$ cat config.mk
export PLATFORM = ihp-sg13g2
export DESIGN_NAME = xbee_rx
export DESIGN_NICKNAME = d
export VERILOG_FILES = /design/src/rtl/xbee_pkg.sv /design/src/rtl/xbee_rx_byte.sv /design/src/rtl/xbee_rx.sv
export SDC_FILE = /design/constraint.sdc
export NUM_CORES = 1
export LEC_CHECK = 0
export BUFFER_PORTS_ARGS = -buffer_cell sg13g2_buf_2
export CORE_AREA = 18 18 190 193
export DETAILED_ROUTE_END_ITERATION = 10
export DIE_AREA = 0 0 208 211
export GPL_ROUTABILITY_DRIVEN = 0
export GPL_TIMING_DRIVEN = 1
export PLACE_DENSITY = 0.77
export SLEW_MARGIN = 10
export SYNTH_ARGS = -nofsm -noshare
export SYNTH_HDL_FRONTEND = slang
export SYNTH_SLANG_ARGS = --single-unit
export TNS_END_PERCENT = 5
$ cat constraint.sdc
create_clock -name clk_50M -period 1.2 [get_ports clk_50M]
set_input_delay 0.12 -clock clk_50M [delete_from_list [all_inputs] [get_ports clk_50M]]
set_output_delay 0.12 -clock clk_50M [all_outputs]
set_load 0.03 [all_outputs]
$ cat src/rtl/xbee_pkg.sv
// xbee_pkg: receiver state encoding and link defaults shared by the XBee RX and TX sides.
package xbee_pkg;
  typedef enum logic [2:0] {IDLE, START, DATA, STOP, WAIT_HIGH} rx_state_e;
  localparam int DEF_CLKS_PER_BIT = 434;
  localparam int DEF_NUM_BYTES = 8;
endpackage

$ cat src/rtl/xbee_rx_byte.sv
// xbee_rx_byte: rx synchroniser and 8N1 byte FSM producing byte, strobe and frame error.
// XBEE_RX_MAJORITY_EN selects 2-of-3 majority sampling around mid-bit (decided one cycle later).
module xbee_rx_byte import xbee_pkg::*; #(
  parameter int CLKS_PER_BIT = DEF_CLKS_PER_BIT
) (
  input  logic       clk_50M,
  input  logic       rst,
  input  logic       rx_i,
  output logic [7:0] byte_o,
  output logic       byte_strobe_o,
  output logic       frame_err_o,
  output logic       start_o,
  output logic       busy_o
);
  localparam int CW = $clog2(CLKS_PER_BIT);
`ifdef XBEE_RX_MAJORITY_EN
  localparam int OFS = 1;
`else
  localparam int OFS = 0;
`endif
  localparam logic [CW-1:0] HALF_T = CW'(CLKS_PER_BIT / 2 - 1 + OFS);
  localparam logic [CW-1:0] FULL_T = CW'(CLKS_PER_BIT - 1);
  rx_state_e state_q;
  logic [CW-1:0] cnt_q;
  logic [2:0] bit_q;
  logic [7:0] byte_q;
  logic rx_m_q, rx_s_q, strobe_q, ferr_q, sample;
`ifdef XBEE_RX_MAJORITY_EN
  logic [1:0] hist_q;
  always_ff @(posedge clk_50M) hist_q <= rst ? 2'b11 : {hist_q[0], rx_s_q};
  assign sample = (rx_s_q & hist_q[0]) | (rx_s_q & hist_q[1]) | (hist_q[0] & hist_q[1]);
`else
  assign sample = rx_s_q;
`endif
  assign byte_o = byte_q;
  assign byte_strobe_o = strobe_q;
  assign frame_err_o = ferr_q;
  assign start_o = (state_q == IDLE) && !rx_s_q;
  assign busy_o = state_q != IDLE;
  always_ff @(posedge clk_50M) begin
    if (rst) begin
      state_q <= IDLE;
      cnt_q <= '0;
      bit_q <= '0;
      byte_q <= '0;
      rx_m_q <= 1'b1;
      rx_s_q <= 1'b1;
      strobe_q <= 1'b0;
      ferr_q <= 1'b0;
    end else begin
      rx_m_q <= rx_i;
      rx_s_q <= rx_m_q;
      strobe_q <= 1'b0;
      ferr_q <= 1'b0;
      case (state_q)
        IDLE: if (!rx_s_q) begin
          state_q <= START;
          cnt_q <= '0;
          bit_q <= '0;
        end
        START: if (cnt_q == HALF_T) begin
          cnt_q <= '0;
          state_q <= sample ? IDLE : DATA;
        end else cnt_q <= cnt_q + 1'b1;
        DATA: if (cnt_q == FULL_T) begin
          cnt_q <= '0;
          byte_q <= {sample, byte_q[7:1]};
          bit_q <= bit_q + 1'b1;
          if (bit_q == 3'd7) state_q <= STOP;
        end else cnt_q <= cnt_q + 1'b1;
        STOP: if (cnt_q == FULL_T) begin
          cnt_q <= '0;
          strobe_q <= sample;
          ferr_q <= !sample;
          state_q <= sample ? IDLE : WAIT_HIGH;
        end else cnt_q <= cnt_q + 1'b1;
        WAIT_HIGH: if (rx_s_q) state_q <= IDLE;
        default: state_q <= IDLE;
      endcase
    end
  end
endmodule

$ cat src/rtl/xbee_rx.sv
// xbee_rx: assembles NUM_BYTES received bytes into a message word with inter-byte timeout.
// XBEE_RX_MAJORITY_EN enables majority-vote bit sampling in the byte receiver.
module xbee_rx import xbee_pkg::*; #(
  parameter int CLKS_PER_BIT = DEF_CLKS_PER_BIT,
  parameter int NUM_BYTES = DEF_NUM_BYTES,
  parameter int TIMEOUT_BITS = 10
) (
  input  logic                   clk_50M,
  input  logic                   rst,
  input  logic                   rx,
  output logic [8*NUM_BYTES-1:0] msg_data,
  output logic                   msg_valid,
  output logic                   frame_err,
  output logic                   msg_timeout,
  output logic                   busy
);
  localparam int W = 8 * NUM_BYTES;
  localparam int GAP_T = TIMEOUT_BITS * CLKS_PER_BIT;
  localparam int GW = $clog2(GAP_T);
  localparam int BW = $clog2(NUM_BYTES);
  logic [7:0] byte_w;
  logic strobe_w, start_w, timeout;
  logic [BW-1:0] cnt_q;
  logic [GW-1:0] gap_q;
  logic [W-1:0] buf_q, buf_d;
  xbee_rx_byte #(.CLKS_PER_BIT(CLKS_PER_BIT)) u_byte (
    .clk_50M(clk_50M), .rst(rst), .rx_i(rx), .byte_o(byte_w), .byte_strobe_o(strobe_w),
    .frame_err_o(frame_err), .start_o(start_w), .busy_o(busy)
  );
  assign timeout = !busy && (cnt_q != '0) && (gap_q == GW'(GAP_T - 1));
  always_comb begin
    buf_d = buf_q;
    buf_d[8 * (NUM_BYTES - 1 - int'(cnt_q)) +: 8] = byte_w;
  end
  always_ff @(posedge clk_50M) begin
    if (rst) begin
      msg_data <= '0;
      msg_valid <= 1'b0;
      msg_timeout <= 1'b0;
      cnt_q <= '0;
      gap_q <= '0;
      buf_q <= '0;
    end else begin
      msg_valid <= 1'b0;
      msg_timeout <= timeout;
      // timeout takes priority over a coinciding start detect
      gap_q <= (timeout || busy || start_w || cnt_q == '0) ? '0 : gap_q + 1'b1;
      if (timeout || frame_err) cnt_q <= '0;
      else if (strobe_w) begin
        buf_q <= buf_d;
        if (cnt_q == BW'(NUM_BYTES - 1)) begin
          cnt_q <= '0;
          msg_data <= buf_d;
          msg_valid <= 1'b1;
        end else cnt_q <= cnt_q + 1'b1;
      end
    end
  end
endmodule

==> results.json, run 1 <==
{
  "worst-endpoint-arrival_ns": 1.54,
  "tritoncts_buffers": 49,
  "hold_ws_ns": 0.09048,
  "cts_num_sinks": 165,
  "finalCoreUtilization_pct": 63.86,
  "nWellTaps": 0,
  "layout.cells.most_common": "tiehi",
  "die_w_um": 208,
  "drc_violations_left": 0,
  "power_report.internal_total_mw": 11.63,
  "p_comb_share_pct": 3.7,
  "netSwitchingFraction_pct": 15.66,
  "cap_viol_max_count": 0,
  "die_area_mm2": 0.04389,
  "grt_setup_unrepaired": "yes",
  "grt_pass1_wl_um": 41930,
  "period_needed_ns": 1.287,
  "critPathMaxStageDelay_ns": 0.21,
  "power_density_mw_per_mm2": 725.0,
  "maxSlewHeadroom_pct": 88.26,
  "metal2_length_um": 15060,
  "worst_setup_path_start_kind": "register",
  "die_y_um": 211,
  "netlist_top_cells_area": "dfrbpq_1 56%, mux2_1 13%, nor2b_1 5.2%",
  "final_nets": 1139,
  "commonest_non_fill_non_tap_cells_in_the_layout": "165 x tiehi, 161 x dfrbpq_1, 106 x buf_1",
  "globalRoute.totalOverflow": 0,
  "routed_wirelength_um": 26820,
  "maxSlewViolCount": 0,
  "detailed_place_hpwl_um": 20010,
  "antennaDiodeCount": 0,
  "grt_antenna_before_repair": 0,
  "cts_max_level": 5,
  "synth-warning-count": 1,
  "post_synth_inst_count": 761,
  "yosys.area.top_type_share_pct": 55.53,
  "post-route-period-util_pct": 107.3,
  "violated_checks": "fanout limit, setup timing",
  "fin_tns_setup_ns": -2.140,
  "p_seq_share_pct": 54.3,
  "num_io_pins": 71,
  "timing.fmax_ghz": 0.7769,
  "vdd.ir_drop.worst_mv": 9.366,
  "critical_path_required_ns": 1.45,
  "total_leakage_power_nw": 795.9,
  "placement.io_buffers": 70,
  "syn-cell-area_mm2": 0.01456,
  "place_area_mm2": 0.01705,
  "clk_pin_slew_ns": 0.03,
  "highest_layer": "Metal5",
  "routed_wire_length_per_instance_um": 23.52,
  "critPathSlowestCell": "nor2_2",
  "yosys.cell_types.count": 33,
  "max_fanout_violation_count": 1,
  "core_mm2": 0.02980,
  "grt_start_max_net_pins": 17,
  "synth_seq_area_share_pct": 55.53,
  "fillers": 1467,
  "critPathMaxFanout": 7,
  "crit_chain": "nor3_1 > nor4_1 > buf_2 > and3_2 > buf_1 > nor2_2 > buf_2 > mux2_1",
  "grt.total_usage_pct": 8.254,
  "antenna_violating_nets_post_route": 0,
  "place_ws_ns": -0.1299,
  "tightestPinTransition_ns": 0.2944,
  "layout-drive-gt1-share_pct": 18.68,
  "vias_per_cell": 5.343,
  "status": "finished with violations",
  "hold_path_class": "input port to register",
  "fin_worst_skew_ns": 0.01468,
  "clkPwrFrac_pct": 42.0,
  "drt-pass1-iter-count": 4,
  "cts.root.buffer_cell": "buf_8",
  "power_switching_mw": 2.160,
  "metal4WireLength_um": 659,
  "finalSetupViolations": 61,
  "tritoncts_clock_tree": "done",
  "clkLatencyLatePin_ns": 0.38,
  "cts_max_path_buffers": 3,
  "timing_worst_setup_path_type": "register to register",
  "rows": 46,
  "floorplan.initialDensity_pct": 48.86,
  "detailroute.wirelength.metal3_um": 11090,
  "fin_ws_ns": -0.08709,
  "ys_ff_latch": 165,
  "synthesized_area_divided_by_synthesized_cell_count_um2": 19.13,
  "drt_iter0_markers": 257,
  "timing.critical_path.to_type": "register",
  "yosys.area.top_type": "dfrbpq_1",
  "post-route-cell-area_mm2": 0.01903,
  "hold_violations_final": 0,
  "areaGrowthSynthToFinish_pct": 30.71,
  "first_global_vias": 6410,
  "vias": 6091,
  "timing.critical_path.mode_cell": "buf_2"
}
-- worst paths after layout --
| kind | start | endpoint | slack (ns) | cells past startpoint |
|---|---|---|---|---|
| setup / recovery | cnt_q[0] | msg_data[47] | -0.09 | 8 |
| hold / removal | rst | msg_data[29] | 0.09 | 3 |
| setup reg to reg | cnt_q[0] | msg_data[47] | -0.09 | 8 |
| hold reg to reg | u_byte.rx_m_q | u_byte.rx_s_q | 0.28 | 1 |
-- per-layer routing --
layer   vias to the layer above  track usage [%]
Metal1                     3323                -
Metal2                     2675            20.84
Metal3                       91            12.67
Metal4                        2           0.2975
Metal5                        -                0
-- synthesized netlist by cell type (all sizes together) --
master  instances
nand2          43
nor2b          84
buf            75
and3            1
mux2          104
and2           10
xor2            8
nor2           32
and4            3
nand3b          5
nor3           74
a21oi          47
nor4           13
or2             2
or4             3
nand2b          5
nand4           9
inv            13
dfrbpq        165
xnor2          11
o21ai          22
a21o            3
tiehi           1
nand3          27
a22oi           1
-- worst max-delay path: cells and delay by family (launching register included) --
kind          cells  cell delay (ns)
flops             1             0.18
mux               1             0.17
buf+inv           3             0.33
simple gates      4             0.48
-- stage by stage --
step / power, mW / std cells
after detailed placement: 7.981 / 1067
final: 13.79 / 1140
after global routing: 14.15 / 1140
after global placement: 7.977 / 1067
after CTS: 13.81 / 1128
after floorplan: 7.850 / 925
-- area by class of cell --
| cell class | count | area [µm²] | area share [%] |
|---|---|---|---|
| tie cells | 165 | 1198 | 6.294 |
| clock inverters | 5 | 27.22 | 0.1430 |
| clock buffers | 50 | 1511 | 7.943 |
| multi-input cells | 507 | 5792 | 30.44 |
| flip-flops and latches | 165 | 8090 | 42.52 |
| inverters | 13 | 70.76 | 0.3719 |
| repair buffers | 235 | 2339 | 12.29 |
-- kinds of logic after synthesis --
logic type      count (synthesis)  synth area share, %
compound gates                 73                4.636
xor+xnor                       19                1.895
other cells                     1              0.04986
buf+inv                        88                5.534
mux                           104                12.96
simple gates                  311                19.39
flops                         165                55.53
-- timing repair --
item,4_1_cts,5_1_grt
hold endpoints to repair,1,0
hold buffers,1,0
setup buffers,6,12
pin swaps,9,23
setup endpoints to repair,117,153
gates resized for setup,24,39
-- power by group through the flow --
stage | logic, mW | registers [mW] | clock network, mW
floorplan | 0.305 | 7.54 | 0
global placement | 0.424 | 7.55 | 0
detailed placement | 0.428 | 7.55 | 0
CTS | 0.469 | 7.49 | 5.85
global route | 0.567 | 7.49 | 6.10
finish | 0.512 | 7.49 | 5.79
-- registers in the layout, summed over array words and instances (netlist names) --
name / count
buf_q: 56
cnt_q: 3
gap_q: 13
msg_data: 64
msg_timeout: 1
msg_valid: 1
u_byte.bit_q: 3
u_byte.byte_o: 8
u_byte.byte_strobe_o: 1
u_byte.cnt_q: 9
u_byte.frame_err_o: 1
u_byte.rx_m_q: 1
u_byte.rx_s_q: 1
u_byte.state_q: 3
(Power assumes the default switching activity.)
==> inputs of run 2 (changes only) <==
--- a/config.mk
+++ b/config.mk
@@ -11,7 +11,7 @@
 export DIE_AREA = 0 0 208 211
 export GPL_ROUTABILITY_DRIVEN = 0
 export GPL_TIMING_DRIVEN = 1
-export PLACE_DENSITY = 0.77
+export PLACE_DENSITY = 0.73
 export SLEW_MARGIN = 10
 export SYNTH_ARGS = -nofsm -noshare
 export SYNTH_HDL_FRONTEND = slang
==> results.json, run 2 (synthesis results as in run 1) <==
{
  "globalRoute.totalOverflow": 0,
  "first_global_vias": 6347,
  "tightestPinTransition_ns": 0.3224,
  "violated_checks": "fanout limit, setup timing",
  "fin_worst_skew_ns": 0.007768,
  "maxSlewHeadroom_pct": 87.14,
  "worst_setup_path_start_kind": "register",
  "globalRoutemetal3Util_pct": 12.55,
  "clkLatencyLatePin_ns": 0.37,
  "areaGrowthSynthToFinish_pct": 32.11,
  "power_report.internal_total_mw": 11.60,
  "tritoncts_clock_tree": "done",
  "grt_antenna_before_repair": 0,
  "floorplan.initialDensity_pct": 48.86,
  "grt_pass1_wl_um": 41160,
  "grtUsagemetal2_pct": 20.20,
  "clkPwrFrac_pct": 42.1,
  "maxSlewViolCount": 0,
  "place_area_mm2": 0.01702,
  "total_leakage_power_nw": 794.3,
  "post-route-period-util_pct": 109.8,
  "max_fanout_violation_count": 1,
  "metal2_length_um": 14930,
  "crit-reg2reg-launch": "gap_q[5]",
  "routed_wire_length_per_instance_um": 23.51,
  "grt_start_max_net_pins": 17,
  "vias": 6124,
  "core_mm2": 0.02980,
  "timing.critical_path.to_type": "register",
  "metal4WireLength_um": 867,
  "worstRegToRegCells": 7,
  "grt.total_usage_pct": 8.084,
  "largest_register": "msg_data",
  "source_of_the_critical_timing_path": "gap_q[5]",
  "nWellTaps": 0,
  "power_density_mw_per_mm2": 714.3,
  "hold_path_class": "input port to register",
  "grt_busiest_layer": "Metal2",
  "drt_iter0_markers": 313,
  "layout.cells.most_common": "tiehi",
  "finalSetupViolations": 113,
  "drc_violations_left": 0,
  "clk_pin_slew_ns": 0.03,
  "fin_ws_ns": -0.1171,
  "largest_register_ff_count": 64,
  "commonest_non_fill_non_tap_cells_in_the_layout": "165 x tiehi, 163 x dfrbpq_1, 104 x mux2_1",
  "power_switching_mw": 2.140,
  "placement.io_buffers": 70,
  "cts_max_level": 5,
  "worst_r2r_endpoint": "buf_q[22]",
  "biggestRegsByFlops": "msg_data x64, buf_q x56, gap_q x13",
  "tritoncts_buffers": 49,
  "finalCoreUtilization_pct": 64.54,
  "worst-endpoint-arrival_ns": 1.57,
  "critical_path_required_ns": 1.45,
  "timing.fmax_ghz": 0.7592,
  "die_w_um": 208,
  "p_seq_share_pct": 54.5,
  "rows": 46,
  "die_area_mm2": 0.04389,
  "grt_setup_unrepaired": "yes",
  "drt-pass1-iter-count": 4,
  "post-route-cell-area_mm2": 0.01923,
  "period_needed_ns": 1.317,
  "cts.root.buffer_cell": "buf_8",
  "vias_per_cell": 5.358,
  "cap_viol_max_count": 0,
  "antenna_violating_nets_post_route": 0,
  "cts_num_sinks": 165,
  "netSwitchingFraction_pct": 15.58,
  "cp-endpoint": "buf_q[22]",
  "detailed_place_hpwl_um": 19200,
  "final_nets": 1142,
  "die_y_um": 211,
  "layout-drive-gt1-share_pct": 20.30,
  "p_comb_share_pct": 3.4,
  "antennaDiodeCount": 0,
  "setup.reg_to_reg.worst_slack_ns": -0.12,
  "num_io_pins": 71,
  "grt.metal4_usage_pct": 0.3174,
  "vdd.ir_drop.worst_mv": 8.478,
  "critPathMaxFanout": 8,
  "detailroute.wirelength.metal3_um": 11070,
  "timing_worst_setup_path_type": "register to register",
  "hold_violations_final": 0,
  "cts_max_path_buffers": 3,
  "status": "finished with violations",
  "routed_wirelength_um": 26870
}
-- run 2: what timing repair did --
action | in CTS | in global routing
cloned | 0 | 0
endpoints found under the hold margin | 1 | 0
setup buffers | 2 | 20
pin swaps | 8 | 23
endpoints found under the setup margin | 107 | 146
resized for setup | 19 | 69
hold buffers | 1 | 0
-- run 2: cell type report --
class                           count  area, µm²
Tie cell                          165       1198
Clock buffer                       50       1511
Inverter                           13      70.76
Multi-Input combinational cell    507       5884
Fill cell                        1432      10570
Timing Repair Buffer              238       2453
Clock inverter                      5      27.22
Sequential cell                   165       8087
-- run 2: worst min-delay path by stage --
stage / depth (start not counted) / end / startpoint
floorplan: 1 / u_byte.rx_m_q / rx
global placement: 1 / u_byte.rx_s_q / u_byte.rx_m_q
detailed placement: 1 / u_byte.rx_s_q / u_byte.rx_m_q
CTS: 3 / buf_q[31] / rst
global route: 3 / buf_q[31] / rst
finish: 3 / buf_q[31] / rst
-- run 2: worst max-delay path, cell delays in order (launching register included) --
cell and delay (ns):
dfrbpq_2 0.18, nand4_1 0.16, nor4_2 0.20, nand3_1 0.19, buf_4 0.15, nand3b_1 0.06, buf_8 0.10, mux2_1 0.16
-- run 2: through the flow --
stage	cells	hold slack, ns	total power, mW	setup TNS (ns)	setup slack [ns]
floorplan	925	0.2252	7.850	-0.9595	-0.02267
global placement	1065	0.2695	7.971	-2.370	-0.07363
detailed placement	1065	0.2726	7.970	-5.801	-0.1252
CTS	1123	0.04210	13.77	-2.985	-0.07531
global route	1143	0.05514	14.10	-21.49	-0.2439
finish	1143	0.06291	13.74	-8.243	-0.1171
-- run 2: per-layer routing --
layer | up-vias | share of wire (%)
Metal4 | 0 | 3.2
Metal1 | 3327 | -
Metal2 | 2681 | 56
Metal5 | - | 0
Metal3 | 116 | 41
-- run 2: power groups by stage --
stage | combinational [mW] | clock [mW] | sequential (mW)
6_report | 0.468 | 5.78 | 7.49
5_1_grt | 0.519 | 6.09 | 7.48
4_1_cts | 0.445 | 5.84 | 7.49
3_5_place_dp | 0.421 | 0 | 7.55
3_3_place_gp | 0.421 | 0 | 7.55
2_1_floorplan | 0.305 | 0 | 7.54
